$ cat src/rtl/count_ctrl_pkg.sv
// Shared defaults and encodings for the count_ctrl block.
package count_ctrl_pkg;

    // Debounce depth: consecutive stable synchronized samples before a level change.
    localparam int unsigned DbDefault = 4;

    // Auto-increment period in clock cycles while run is high.
    localparam int unsigned PsDefault = 10;

    // Width of the debounce and prescale counters; must hold max(DB, PS-1).
    localparam int unsigned CwDefault = 8;

    // Auto-increment enable, derived from the synchronized run input.
    typedef enum logic {
        AutoOff = 1'b0,
        AutoOn  = 1'b1
    } auto_en_e;

endpackage

$ cat src/rtl/count_ctrl_debounce.sv
// Two-flop synchronizer plus counter-based debouncer for one raw push-button.
// Produces a one-cycle rise strobe when the debounced level goes 0->1.
module debounce
    import count_ctrl_pkg::*;
#(
    parameter int unsigned DB = DbDefault,
    parameter int unsigned CW = CwDefault
) (
    input  logic clk,
    input  logic rst_b,
    input  logic btn,
    output logic rise
);

    // The counter is compared against DB-1 before incrementing, so the level
    // flips on the same edge at which the count would have reached DB.
    localparam logic [CW-1:0] StableLast = CW'(DB - 1);

    logic          sync1_q;
    logic          sync2_q;
    logic          level_q;
    logic          level_d;
    logic          level_prev_q;
    logic [CW-1:0] stable_q;
    logic [CW-1:0] stable_d;

    // Two-flop synchronizer for the asynchronous button input.
    always_ff @(posedge clk or negedge rst_b) begin
        if (!rst_b) begin
            sync1_q <= 1'b0;
            sync2_q <= 1'b0;
        end else begin
            sync1_q <= btn;
            sync2_q <= sync1_q;
        end
    end

    // Count consecutive disagreeing samples; adopt the new level once DB have been seen.
    always_comb begin
        level_d  = level_q;
        stable_d = '0;
        if (sync2_q != level_q) begin
            if (stable_q == StableLast) begin
                level_d = sync2_q;
            end else begin
                stable_d = stable_q + CW'(1);
            end
        end
    end

    // Debounced level, its one-cycle-delayed copy, and the stability counter.
    always_ff @(posedge clk or negedge rst_b) begin
        if (!rst_b) begin
            level_q      <= 1'b0;
            level_prev_q <= 1'b0;
            stable_q     <= '0;
        end else begin
            level_q      <= level_d;
            level_prev_q <= level_q;
            stable_q     <= stable_d;
        end
    end

    // Rising edge of the debounced level only; releases produce nothing.
    assign rise = level_q & ~level_prev_q;

endmodule

$ cat src/rtl/count_ctrl.sv
// Count-control front end: debounced increment/clear buttons plus a periodic
// auto-increment, producing registered one-cycle c_up and clr pulses for a
// downstream counter. clr always wins over c_up.
module count_ctrl
    import count_ctrl_pkg::*;
#(
    parameter int unsigned DB = DbDefault,
    parameter int unsigned PS = PsDefault,
    parameter int unsigned CW = CwDefault
) (
    input  logic clk,
    input  logic rst_b,
    input  logic btn_up,
    input  logic btn_clr,
    input  logic run,
    output logic c_up,
    output logic clr
);

    localparam logic [CW-1:0] PsLast = CW'(PS - 1);

    logic          up_rise;
    logic          clr_rise;
    logic          run_sync1_q;
    logic          run_sync2_q;
    auto_en_e      auto_en;
    logic [CW-1:0] presc_q;
    logic [CW-1:0] presc_d;
    logic          tick;
    logic          c_up_q;
    logic          c_up_d;
    logic          clr_q;
    logic          clr_d;

    debounce #(
        .DB (DB),
        .CW (CW)
    ) u_debounce_up (
        .clk   (clk),
        .rst_b (rst_b),
        .btn   (btn_up),
        .rise  (up_rise)
    );

    debounce #(
        .DB (DB),
        .CW (CW)
    ) u_debounce_clr (
        .clk   (clk),
        .rst_b (rst_b),
        .btn   (btn_clr),
        .rise  (clr_rise)
    );

    // Two-flop synchronizer for the run level.
    always_ff @(posedge clk or negedge rst_b) begin
        if (!rst_b) begin
            run_sync1_q <= 1'b0;
            run_sync2_q <= 1'b0;
        end else begin
            run_sync1_q <= run;
            run_sync2_q <= run_sync1_q;
        end
    end

    assign auto_en = run_sync2_q ? AutoOn : AutoOff;

    // Tick marks the cycle whose closing edge wraps the prescaler.
    always_comb begin
        tick = (auto_en == AutoOn) && (presc_q == PsLast);
    end

    // Prescaler next state: held at 0 when idle, restarted by a clear, else counts 0..PS-1.
    always_comb begin
        presc_d = presc_q + CW'(1);
        if (clr_rise || (auto_en == AutoOff) || tick) begin
            presc_d = '0;
        end
    end

    // Output next state: clear suppresses any coincident increment; OR merges
    // coincident up-edge and tick into one pulse.
    always_comb begin
        clr_d  = clr_rise;
        c_up_d = (up_rise | tick) & ~clr_rise;
    end

    // Prescaler and registered output pulses.
    always_ff @(posedge clk or negedge rst_b) begin
        if (!rst_b) begin
            presc_q <= '0;
            c_up_q  <= 1'b0;
            clr_q   <= 1'b0;
        end else begin
            presc_q <= presc_d;
            c_up_q  <= c_up_d;
            clr_q   <= clr_d;
        end
    end

    assign c_up = c_up_q;
    assign clr  = clr_q;

endmodule

$ cat config.mk
export PLATFORM = ihp-sg13g2
export DESIGN_NAME = count_ctrl
export DESIGN_NICKNAME = d
export VERILOG_FILES = /design/src/rtl/count_ctrl_pkg.sv /design/src/rtl/count_ctrl_debounce.sv /design/src/rtl/count_ctrl.sv
export SDC_FILE = /design/constraint.sdc
export NUM_CORES = 1
export LEC_CHECK = 0
export ABC_AREA = 1
export ABC_CLOCK_PERIOD_IN_PS = 1000
export BUFFER_PORTS_ARGS = -buffer_cell sg13g2_buf_1
export CORE_UTILIZATION = 58
export DETAILED_ROUTE_END_ITERATION = 6
export GPL_ROUTABILITY_DRIVEN = 0
export HOLD_SLACK_MARGIN = 0.03
export PLACE_DENSITY_LB_ADDON = 0.3
export SLEW_MARGIN = 0
export SYNTH_ARGS = -nofsm -noshare
export SYNTH_HDL_FRONTEND = slang
export SYNTH_SLANG_ARGS = --single-unit
$ cat constraint.sdc
create_clock -name clk -period 1 [get_ports clk]
set_clock_uncertainty 0.05 [all_clocks]
set_input_delay 0.2 -clock clk [delete_from_list [all_inputs] [get_ports clk]]
set_output_delay 0.2 -clock clk [all_outputs]
set_load 0.1 [all_outputs]
# Word-level counts from Yosys, hierarchy flattened
# Cells that the tools add are included.
# classes
add_sub_neg	3
eq_ne	5
mux	6
bitwise	8
n_reduce_logical	5
# op_table
operator	count
2-to-1 mux 8 bit	5
adder 8 x 1 -> 8 bit (second input constant)	3
== test 8 x 2 -> 1 bit (second input constant)	2
== test 8 x 4 -> 1 bit (second input constant)	1
inverter 1 bit	4
AND reduction 2 bit	2
bitwise AND 1 bit	3
logical OR 1 bit	2
!= test 1 bit	2
logical AND 1 bit	1
2-to-1 mux 1 bit	1
bitwise OR 1 bit	1
# totals
regBits	36
inputBits	5
out_inout_bits	2
word_cells	42

# Depth between registers and ports, before layout
# Gate-level depths: netlist of run 1.
# logic_depth
depth_word	5
mapped_depth	7
mapped_depth_nobuf	7

# By module
# From an unflattened synthesis of run 1, not the netlist that was laid out.
# unflattened
cells_unflattened	151
area_unflattened_um2	2730.7
# modules_own_cells
module	n_inst	cells_per_inst	area_per_inst_um2	seq_area_each_um2
debounce	2	50	912.6	587.9
count_ctrl	1	51	905.4	587.9

# Least setup slack after synthesis of run 1
# Ideal clock, no wire load.
# synth_path
path_type	register -> register
from	register presc_q[0]
to	register presc_q[7]
setup_ns	0.119
arrival_ns	0.725
t_required_ns	0.831
setup_slack_ns	0.106
stages_incl_launch_ff	6
n_path_buf	0
synth_period_minus_slack_ns	0.894
path_cell_list	dfrbpq_1 nand3_1 nor3_2 nand3_1 nand2b_2 nor2b_2
# synth_between
elab_chain_cells	4
elab_cells_between_ends	5
classes_between	1 x add/sub; 1 x eq/ne; 1 x mux; 2 x reduce/logical
# synth_lines
element	line	source
start: declaration	count_ctrl.sv:27	logic [CW-1:0] presc_q;
start signal: assignment	count_ctrl.sv:95	presc_q <= presc_d;
branches (longest 3 deep; another with adder 8 x 1 -> 8 bit)	n/a	
2-to-1 mux 8 bit (*)	count_ctrl.sv:76	if (clr_rise || (auto_en == AutoOff) || tick) begin
net presc_d[7]	count_ctrl.sv:28	logic [CW-1:0] presc_d;
# Mark *: on every way through the listed nets, which the timed path passes.
# A chain may end at the register's enable or synchronous reset.

# Worst setup path after layout of run 1
# layout_path
from	register u_debounce_up.stable_q[0]
to	register u_debounce_up.stable_q[7]
# layout_between
elab_chain_cells	3
elab_cells_between_ends	4
classes_between	1 x add/sub; 1 x eq/ne; 2 x mux
# layout_lines
element	line	source
start: declaration	count_ctrl_debounce.sv:24	logic [CW-1:0] stable_q;
start signal: assignment	count_ctrl_debounce.sv:60	stable_q <= stable_d;
adder 8 x 1 -> 8 bit / == test 8 x 2 -> 1 bit (equally long branches)	count_ctrl_debounce.sv:46, count_ctrl_debounce.sv:43	
2-to-1 mux 8 bit (*)	count_ctrl_debounce.sv:43	if (stable_q == StableLast) begin
2-to-1 mux 8 bit (*)	count_ctrl_debounce.sv:42	if (sync2_q != level_q) begin
net u_debounce_up.stable_d[7]	count_ctrl_debounce.sv:25	logic [CW-1:0] stable_d;
# The timed path passes the listed nets; every way through them passes the cells marked *.

==> impl_results.md, run 1 <==
* Status: finished with violations
* Failing checks: negative setup slack
* Most used cell, CP: nand3_1
* Number of port buffers at 6
* Worst-Skew Late Latency at 0.22 ns
* Wire per inst at 20.54 µm
* Reg2Reg Setup Slack at -0.004 ns
* Kind of end point of the critical path: flip-flop
* Slowest Stage Delay on Critical Path at 0.21 ns
* Slowest CP cell: dfrbpq_2
* Routed Antenna Nets at 0
* Largest cells by area after synthesis: dfrbpq_1, nor2_1, nor3_1
* Placed cell areas at 0.002869 mm²
* Grt total ovfl at 0
* Clk sink count at 36
* PwrDens at 1073 mW/mm²
* Initial antenna violation count at 0
* P&R area growth vs syn at 14.89%
* Number of global-route vias before repair at 1192
* Total Nets Final at 197
* Vias per std cell at 5.938
* WP buf/inv at 0
* Hold path depth at 0
* Final period utilization at 1.004
* Fin worst setup slack at -0.003769 ns
* Post-synth top area share at 0.6463
* CTS tree: done
* DR pass1 iterations at 4
* Die H at 103.6 µm
* Synth cell types at 19
* Arr. time, crit path at 1.06 ns
* Post-Syn Area per Cell at 17.84 µm²
* R2r endpoint: u_debounce_up.stable_q[7]
* P_leak at 93.80 nW
* Hold_sp: u_debounce_clr.sync1_q
* IO Pins at 7
* Longest Clk Path Bufs at 2
* Final min period at 1.004 ns
* Hold Path Class: flip-flop to flip-flop
* # DRC at 0
* Hold_ws at 0.1523 ns
* Synthesized cell area at 0.002729 mm²
* Register-to-Register Path Depth at 5
* Cells after synthesis at 153
* Critical Path Start Type: flip-flop
* Most frequent cells in the layout: dfrbpq_1, inv_1, nor2_1
* CP top delay family: simple AND/OR/NAND/NOR gates
* Rows at 17
* Slew @ Worst Pin at 0.2178 ns
* CP Cell Sequence: nand3_1, nor3_2, nand3_1, nand2_1, nor2b_1
* Final hold violation count at 0
* DP Wirelength at 2790 µm
* Full die area at 0.01073 mm²
* Final Core Density at 0.7158
* TritonCTS buffer count at 9
* Largest registers: presc_q x8, u_debounce_clr.stable_q x8, u_debounce_up.stable_q x8
* Routed WL at 3984 µm
* Core ar. at 0.004380 mm²
* Sequential area share after synthesis at 0.6463
* Share of layout cells above drive strength 1 at 0.1649
* Max-fanout violation count at 0
* Crit path required time at 1.05 ns
* Overall routing resource usage at 0.05750
* DRT iter0 DRCs at 68
* Global-route wire length before repair at 6789 µm
* Starting Density at 0.6230
* H-tree depth at 3
* Worst-path clk slew at 0.06 ns
* Mapped Nets at 158
* Area leader, netlist: dfrbpq_1
* Slew Limit Fails at 0
* Total negative slack at -0.003769 ns
* RSZ-0062 raised after global routing: true
* Worst flop-to-flop path startpoint: u_debounce_up.stable_q[0]
* Max cap viols at 0
* Root Driver: buf_2
* Hold Crit Endpoint: u_debounce_clr.sync2_q
* Post-route cell area at 0.003135 mm²
* Vias at 1152
* Maximum fanout along the worst path at 5
* Critical Setup Path Class: flip-flop to flip-flop
* Antenna cell count at 0
* Relative slew slack at 0.9131
* FF+latch count, synth at 36
* Fmax at 0.9962 GHz
* Most common cell after layout, fill and taps aside: dfrbpq_1
* IR drop worst, VDD at 10.82 mV
* Number of well taps at 0
* Chip Width at 103.6 µm
* Largest net degree at the start of global routing at 9
* Final setup violation count at 1
* Synth warn at 1
metal layers:
layer   vias up  GRT usage  wire length, µm
Metal1      601          -                -
Metal3       42    0.08046             1574
Metal2      509     0.1603             2204
Metal4        0          0              205
Metal5        -          0                0
report_power, final:
| part | switching (W) | internal [W] |
|---|---|---|
| registers | 0.0000997 | 0.00226 |
| clock network | 0.000305 | 0.000190 |
| logic | 0.000340 | 0.000170 |
cells in the mapped netlist:
cell	count
or2_1	1
nand4_1	3
inv_1	23
nor4_1	2
and2_1	2
nand3_1	6
a21oi_1	5
dfrbpq_1	36
o21ai_1	6
nor2b_2	1
nand2_1	15
nand2b_2	1
nor3_2	3
xor2_1	2
nor3_1	14
nor2b_1	2
nand2b_1	7
nor2_1	23
xnor2_1	1
worst reg2reg max path: cells and delay by family, from the launching register on:
| kind | cells | stage delay, ns |
|---|---|---|
| and+or+nand+nor | 5 | 0.63 |
| DFF | 1 | 0.21 |
cells by family after synthesis:
group / share of synthesized area
and+or+nand+nor: 0.2553
DFF: 0.6463
buffers and inverters: 0.04588
AOI/OAI and AO/OA: 0.03657
xor gates and xnor gates: 0.01596
metrics by stage:
stage	total power (W)	worst slack, ns	instances
after floorplan	0.002698	0.1061	153
after global placement	0.002816	0.06125	169
after detailed placement	0.002848	0.02091	169
after CTS	0.003334	0.01893	186
after global routing	0.003514	-0.06864	194
final	0.003366	-0.003769	194
repair_timing:
item	CTS	global route
endpoints found under the hold margin	3	0
hold buffers	3	0
cloned	0	0
resized for setup	0	12
pin swaps	2	9
setup buffers	1	8
setup endpoints to repair	1	15
area by class of cell:
type                            count  area (µm²)
Timing Repair Buffer               28       257.6
Clock inverter                      4       21.77
Inverter                           23       127.0
Multi-Input combinational cell     94       874.5
Clock buffer                        9       81.65
Fill cell                         199        1245
Sequential cell                    36        1773
how the worst max path moves through the flow:
stage / start / to / slack, ns / depth (start not counted)
2_1_floorplan: presc_q[0] / presc_q[7] / 0.11 / 5
3_3_place_gp: u_debounce_clr.stable_q[0] / u_debounce_clr.stable_q[7] / 0.06 / 5
3_5_place_dp: u_debounce_clr.stable_q[0] / u_debounce_clr.stable_q[7] / 0.02 / 5
4_1_cts: u_debounce_clr.stable_q[2] / u_debounce_clr.stable_q[7] / 0.02 / 5
5_1_grt: u_debounce_up.stable_q[0] / u_debounce_up.stable_q[7] / -0.07 / 5
6_report: u_debounce_up.stable_q[0] / u_debounce_up.stable_q[7] / -0.004 / 5
No activity file was read; power rests on OpenSTA's default activity.
==> run 2: changes to the inputs <==
--- a/config.mk
+++ b/config.mk
@@ -6,5 +6,4 @@
 export NUM_CORES = 1
 export LEC_CHECK = 0
-export ABC_AREA = 1
 export ABC_CLOCK_PERIOD_IN_PS = 1000
 export BUFFER_PORTS_ARGS = -buffer_cell sg13g2_buf_1
@@ -14,4 +13,5 @@
 export HOLD_SLACK_MARGIN = 0.03
 export PLACE_DENSITY_LB_ADDON = 0.3
+export RECOVER_POWER = 25
 export SLEW_MARGIN = 0
 export SYNTH_ARGS = -nofsm -noshare
==> constraint.sdc (replaced) <==
create_clock -name clk -period 1 [get_ports clk]
set_clock_uncertainty 0.05 [all_clocks]
set_input_delay 0.2 -clock clk [delete_from_list [all_inputs] [get_ports clk]]
set_output_delay 0.2 -clock clk [all_outputs]
set_load 0.02 [all_outputs]
==> impl_results.md, run 2 <==
* Compound-cell area share of the yosys netlist at 0.01740 (was 0.03657)
* Slowest Stage Delay on Critical Path at 0.20 ns (was 0.21 ns)
* Global-route wire length before repair at 5875 µm (was 6789 µm)
* Worst-Skew Late Latency at 0.23 ns (was 0.22 ns)
* Multi-input gate area at 943.5 µm² (was 874.5 µm²)
* Register-to-Register Path Depth at 5 (unchanged)
* Antenna cell count at 0 (unchanged)
* IO Pins at 7 (unchanged)
* Cells after synthesis at 129 (was 153)
* Post-synthesis xor/xnor area fraction at 0.1072 (was 0.01596)
* H-tree depth at 3 (unchanged)
* TritonCTS buffer count at 9 (unchanged)
* Clk sink count at 36 (unchanged)
* Grt total ovfl at 0 (unchanged)
* Max-fanout violation count at 0 (unchanged)
* Fmax at 1.064 GHz (was 0.9962 GHz)
* P_leak at 97.07 nW (was 93.80 nW)
* CTS tree: done (unchanged)
* Dpl cells at 145 (was 169)
* CP Cell Sequence: nor2b_2, nand4_1, o21ai_1, buf_2, nor2_1 (was nand3_1, nor3_2, nand3_1, nand2_1, nor2b_1)
* Initial antenna violation count at 0 (unchanged)
* Root Driver: buf_2 (unchanged)
* Number of global-route vias before repair at 1011 (was 1192)
* FF+latch count, synth at 36 (unchanged)
* Top-count cell post-synth: dfrbpq_1 (unchanged)
* Hold Path Class: flip-flop to flip-flop (unchanged)
* Post-synth top area share at 0.6510 (was 0.6463)
* Vias per std cell at 5.835 (was 5.938)
* Hold Crit Endpoint: u_debounce_clr.sync2_q (unchanged)
* Number of port buffers at 6 (unchanged)
* DR pass1 iterations at 4 (unchanged)
* DP Wirelength at 2423 µm (was 2790 µm)
* Mux contribution to synthesized area at 0.02076 (was 0)
* Max cap viols at 0 (unchanged)
* Worst flop-to-flop path startpoint: presc_q[3] (was u_debounce_up.stable_q[0])
* Number of well taps at 0 (unchanged)
* Final setup violation count at 0 (was 1)
* Final min period at 0.9398 ns (was 1.004 ns)
* Most frequent cells in the layout: dfrbpq_1, nor2_1, buf_1 (was dfrbpq_1, inv_1, nor2_1)
* CP top delay family: simple AND/OR/NAND/NOR gates (unchanged)
* P&R area growth vs syn at 11.72% (was 14.89%)
* Final period utilization at 0.9398 (was 1.004)
* Largest family of logic cells by synthesized area: simple AND/OR/NAND/NOR gates (unchanged)
* Synth cell types at 20 (was 19)
* Post-route cell area at 0.003026 mm² (was 0.003135 mm²)
* Fin worst setup slack at 0.06017 ns (was -0.003769 ns)
* Critical Setup Path Class: flip-flop to flip-flop (unchanged)
* Relative slew slack at 0.8699 (was 0.9131)
* Largest registers: presc_q x8, u_debounce_clr.stable_q x8, u_debounce_up.stable_q x8 (unchanged)
* Sequential area share after synthesis at 0.6510 (was 0.6463)
* Non-Filler Instances at 164 (was 194)
* Most common library cells after synthesis: dfrbpq_1, nor2_1, nand2_1, xor2_1, xnor2_1 (was dfrbpq_1, inv_1, nor2_1)
* Total negative slack at 0 ns (was -0.003769 ns)
* Critical Path Start Type: flip-flop (unchanged)
* Arr. time, crit path at 1.00 ns (was 1.06 ns)
* Synthesized cell area at 0.002709 mm² (was 0.002729 mm²)
* Maximum fanout along the worst path at 4 (was 5)
* Largest cells by area after synthesis: dfrbpq_1, nor2_1, xor2_1 (was dfrbpq_1, nor2_1, nor3_1)
* Top FF cell, synth: dfrbpq_1 (unchanged)
* Slowest CP cell: dfrbpq_2 (unchanged)
* Number of fillers in the final layout at 204 (was 199)
* Longest Clk Path Bufs at 2 (unchanged)
* Largest net degree at the start of global routing at 9 (unchanged)
* Core ar. at 0.004349 mm² (was 0.004380 mm²)
* WP buf/inv at 1 (was 0)
* Total Nets Final at 167 (was 197)
* Routed Antenna Nets at 0 (unchanged)
* DRT iter0 DRCs at 26 (was 68)
* Area leader, netlist: dfrbpq_1 (unchanged)
* IR drop worst, VDD at 5.877 mV (was 10.82 mV)
* # DRC at 0 (unchanged)
* Mapped Nets at 134 (was 158)
* Crit path required time at 1.06 ns (was 1.05 ns)
* Die H at 103.3 µm (was 103.6 µm)
* RSZ-0062 raised after global routing: true (unchanged)
* Slew Limit Fails at 0 (unchanged)
* Starting Density at 0.6229 (was 0.6230)
* Full die area at 0.01068 mm² (was 0.01073 mm²)
* Area share of and/or/nand/nor cells after synthesis at 0.1996 (was 0.2553)
* Worst setup path start: presc_q[3] (was u_debounce_up.stable_q[0])
* Vias at 957 (was 1152)
* Overall routing resource usage at 0.05061 (was 0.05750)
* PwrDens at 1068 mW/mm² (was 1073 mW/mm²)
* Hold_sp: u_debounce_clr.sync1_q (unchanged)
* Routed WL at 3275 µm (was 3984 µm)
* Kind of end point of the critical path: flip-flop (unchanged)
* Wire per inst at 19.97 µm (was 20.54 µm)
* Worst-path clk slew at 0.06 ns (about the same)
* Rows at 17 (unchanged)
* Chip Width at 103.3 µm (was 103.6 µm)
* Synth warn at 1 (unchanged)
* Hold path depth at 0 (unchanged)
* Reg area at 0.001780 mm² (was 0.001773 mm²)
* Post-Syn Area per Cell at 21.00 µm² (was 17.84 µm²)
* Most common cell after layout, fill and taps aside: dfrbpq_1 (unchanged)
* Pre-CTS WS at 0.02425 ns (was 0.02091 ns)
* Placed cell areas at 0.002825 mm² (was 0.002869 mm²)
* Final hold violation count at 0 (unchanged)
* R2r endpoint: presc_q[4] (was u_debounce_up.stable_q[7])
* Slew @ Worst Pin at 0.3263 ns (was 0.2178 ns)
* Reg2Reg Setup Slack at 0.06 ns (was -0.004 ns)
* Share of layout cells above drive strength 1 at 0.1646 (was 0.1649)
* Status: completed (was finished with violations)
## run 2: report_power, final
group	switching, W	internal (W)
Sequential	0.000104	0.00225
Clock	0.000296	0.000189
Combinational	0.000219	0.000173
Total	0.000618	0.00261
## run 2: layout make-up
class,instances,share of cell area
clock buffers,9,0.02698
clock inverters,4,0.007194
inverters,2,0.003597
multi-input cells,91,0.3118
repair buffers,22,0.06235
flip-flops and latches,36,0.5881
## run 2: how the worst max path moves through the flow
stage	end	slack [ns]	depth (start not counted)
floorplan	presc_q[1]	0.1	4
global route	presc_q[7]	0.0001	4
finish	presc_q[4]	0.06	5
global placement	u_debounce_clr.stable_q[7]	0.07	4
detailed placement	presc_q[7]	0.02	4
CTS	u_debounce_up.stable_q[7]	0.006	4
## run 2: repair_timing
item	4_1_cts	5_1_grt
pin swaps	1	2
resized for setup	0	13
setup buffers	2	1
hold endpoints to repair	3	0
hold buffers	3	0
cloned	0	0
endpoints found under the setup margin	1	8
## run 2: per-layer routing
layer	track usage	vias up	share of wire	wire, µm
Metal2	0.1417	421	0.58	1900
Metal3	0.07029	13	0.41	1334
Metal4	0	0	0.012	40
Metal5	0	-	0	0
Metal1	-	523	-	-
## run 2: cell families after synthesis
logic type	count (synthesis)
buffers and inverters	2
AND/OR/NAND/NOR	63
flip-flops	36
AO/OA/AOI/OAI	5
multiplexers	3
XOR/XNOR	20
## run 2: worst register-to-register path: cells and delay by family, from the launching register on
family,cells,stage delay (ns)
simple gates,3,0.29
buf+inv,1,0.13
compound gates,1,0.15
flops,1,0.20
## run 2: metrics by stage
stage          hold slack (ns)    util  total power [W]
6_report                0.1496  0.6959         0.003232
5_1_grt                 0.1547  0.6959         0.003378
4_1_cts                 0.1508  0.6884         0.003233
3_5_place_dp            0.1359  0.6496         0.002742
3_3_place_gp            0.1350  0.6496         0.002718
2_1_floorplan           0.1336       -         0.002611
==> run 3: changes to the inputs <==
CORE_MARGIN = 25   (was not set)
==> impl_results.md, run 3 (synthesized netlist as in run 2, its figures left out) <==
* Overall routing resource usage at 0.03704 (was 0.05061)
* CTS tree: done (unchanged)
* Vias per std cell at 5.870 (was 5.835)
* Pre-CTS WS at 0.02306 ns (was 0.02425 ns)
* DR pass1 iterations at 4 (unchanged)
* Most common cell after layout, fill and taps aside: dfrbpq_1 (unchanged)
* Total negative slack at 0 ns (unchanged)
* Status: completed (unchanged)
* Max cap viols at 0 (unchanged)
* Slowest CP cell: dfrbpq_1 (was dfrbpq_2)
* Share of layout cells above drive strength 1 at 0.1543 (was 0.1646)
* PwrDens at 1070 mW/mm² (was 1068 mW/mm²)
* TritonCTS buffer count at 9 (unchanged)
* CP top delay family: simple AND/OR/NAND/NOR gates (unchanged)
* Fin worst setup slack at 0.04440 ns (was 0.06017 ns)
* Final hold violation count at 0 (unchanged)
* Root Driver: buf_2 (unchanged)
* IO Pins at 7 (unchanged)
* Critical Setup Path Class: flip-flop to flip-flop (unchanged)
* Worst-path clk slew at 0.06 ns (about the same)
* R2r endpoint: presc_q[7] (was presc_q[4])
* Full die area at 0.01400 mm² (was 0.01068 mm²)
* Chip Width at 118.3 µm (was 103.3 µm)
* Largest registers: presc_q x8, u_debounce_clr.stable_q x8, u_debounce_up.stable_q x8 (unchanged)
* Number of port buffers at 6 (unchanged)
* Fmax at 1.046 GHz (was 1.064 GHz)
* Relative slew slack at 0.8754 (was 0.8699)
* DRT iter0 DRCs at 53 (was 26)
* Routed WL at 3309 µm (was 3275 µm)
* Grt total ovfl at 0 (unchanged)
* Hold Path Class: flip-flop to flip-flop (unchanged)
* Hold Crit Endpoint: u_debounce_clr.sync2_q (unchanged)
* Core ar. at 0.004349 mm² (unchanged)
* Vias at 951 (was 957)
* P_leak at 101.2 nW (was 97.07 nW)
* Post-route cell area at 0.003021 mm² (was 0.003026 mm²)
* Rows at 17 (unchanged)
* Reg2Reg Setup Slack at 0.04 ns (was 0.06 ns)
* Placed cell areas at 0.002861 mm² (was 0.002825 mm²)
* IR drop worst, VDD at 4.228 mV (was 5.877 mV)
* Register-to-Register Path Depth at 4 (was 5)
* Antenna cell count at 0 (unchanged)
* Die H at 118.3 µm (was 103.3 µm)
* Slew @ Worst Pin at 0.3125 ns (was 0.3263 ns)
* Worst flop-to-flop path startpoint: presc_q[2] (was presc_q[3])
* WP buf/inv at 0 (was 1)
* Longest Clk Path Bufs at 2 (unchanged)
* Crit path required time at 1.07 ns (was 1.06 ns)
* Wire per inst at 20.43 µm (was 19.97 µm)
* Worst-Skew Late Latency at 0.24 ns (was 0.23 ns)
* Hold path depth at 0 (unchanged)
* Clk sink count at 36 (unchanged)
* Final min period at 0.9556 ns (was 0.9398 ns)
* Global-route wire length before repair at 5551 µm (was 5875 µm)
* P&R area growth vs syn at 11.52% (was 11.72%)
* Maximum fanout along the worst path at 4 (unchanged)
* Starting Density at 0.6229 (unchanged)
* Final period utilization at 0.9556 (was 0.9398)
* Metal4 wire len at 40 µm (unchanged)
* H-tree depth at 3 (unchanged)
* Metal2 Routed Length at 1903 µm (was 1900 µm)
* Number of well taps at 0 (unchanged)
* Total Nets Final at 165 (was 167)
* Max-fanout violation count at 0 (unchanged)
* # DRC at 0 (unchanged)
* Arr. time, crit path at 1.03 ns (was 1.00 ns)
* Most frequent cells in the layout: dfrbpq_1, nor2_1, buf_1 (unchanged)
* CP Cell Sequence: and4_2, nand4_1, xor2_1, nor2_1 (was nor2b_2, nand4_1, o21ai_1, buf_2, nor2_1)
* Largest net degree at the start of global routing at 9 (unchanged)
* Number of global-route vias before repair at 959 (was 1011)
* DP Wirelength at 2360 µm (was 2423 µm)
* Initial antenna violation count at 0 (unchanged)
* Critical Path Start Type: flip-flop (unchanged)
* Final setup violation count at 0 (unchanged)
* RSZ-0062 raised after global routing: true (unchanged)
* Hold_ws at 0.1491 ns (was 0.1496 ns)
* Hold_sp: u_debounce_clr.sync1_q (unchanged)
* Slowest Stage Delay on Critical Path at 0.24 ns (was 0.20 ns)
* Kind of end point of the critical path: flip-flop (unchanged)
* Metal3 wire len at 1365 µm (was 1334 µm)
* Routed Antenna Nets at 0 (unchanged)
* Slew Limit Fails at 0 (unchanged)
## run 3: metal layers
layer | track usage | part of all wire
Metal4 | 0 | 0.012
Metal5 | 0 | 0
Metal3 | 0.05760 | 0.41
Metal2 | 0.09486 | 0.58
## run 3: how the worst max path moves through the flow
stage / slack, ns / start / depth (start not counted) / endpoint
6_report: 0.04 / presc_q[2] / 4 / presc_q[7]
5_1_grt: 0.003 / u_debounce_clr.stable_q[4] / 4 / u_debounce_clr.level_q
4_1_cts: 0.004 / u_debounce_clr.stable_q[0] / 4 / u_debounce_clr.stable_q[7]
3_5_place_dp: 0.02 / u_debounce_up.stable_q[0] / 4 / u_debounce_up.stable_q[7]
3_3_place_gp: 0.07 / u_debounce_clr.stable_q[0] / 4 / u_debounce_clr.stable_q[7]
2_1_floorplan: 0.1 / presc_q[3] / 4 / presc_q[1]
## run 3: final cells by class
type / count / area [µm²]
repair buffers: 20 / 194.1
flip-flops and latches: 36 / 1774
inverters: 2 / 10.89
fillers: 192 / 1328
clock inverters: 4 / 21.77
clock buffers: 9 / 81.65
multi-input cells: 91 / 938.0
## run 3: report_power, final
group          internal, W  switching, W
clock network     0.000189      0.000307
registers          0.00225      0.000105
logic             0.000172      0.000210
## run 3: per-stage QoR
step	total power [W]	cells	utilization
2_1_floorplan	0.002611	129	-
3_3_place_gp	0.002730	145	0.6579
3_5_place_dp	0.002750	145	0.6579
4_1_cts	0.003241	161	0.6930
5_1_grt	0.003377	162	0.6946
6_report	0.003233	162	0.6946
## run 3: what timing repair did
action	in CTS	in global routing
endpoints found under the setup margin	0	9
gates resized for setup	0	9
endpoints found under the hold margin	3	0
setup buffers	0	1
hold buffers	3	0
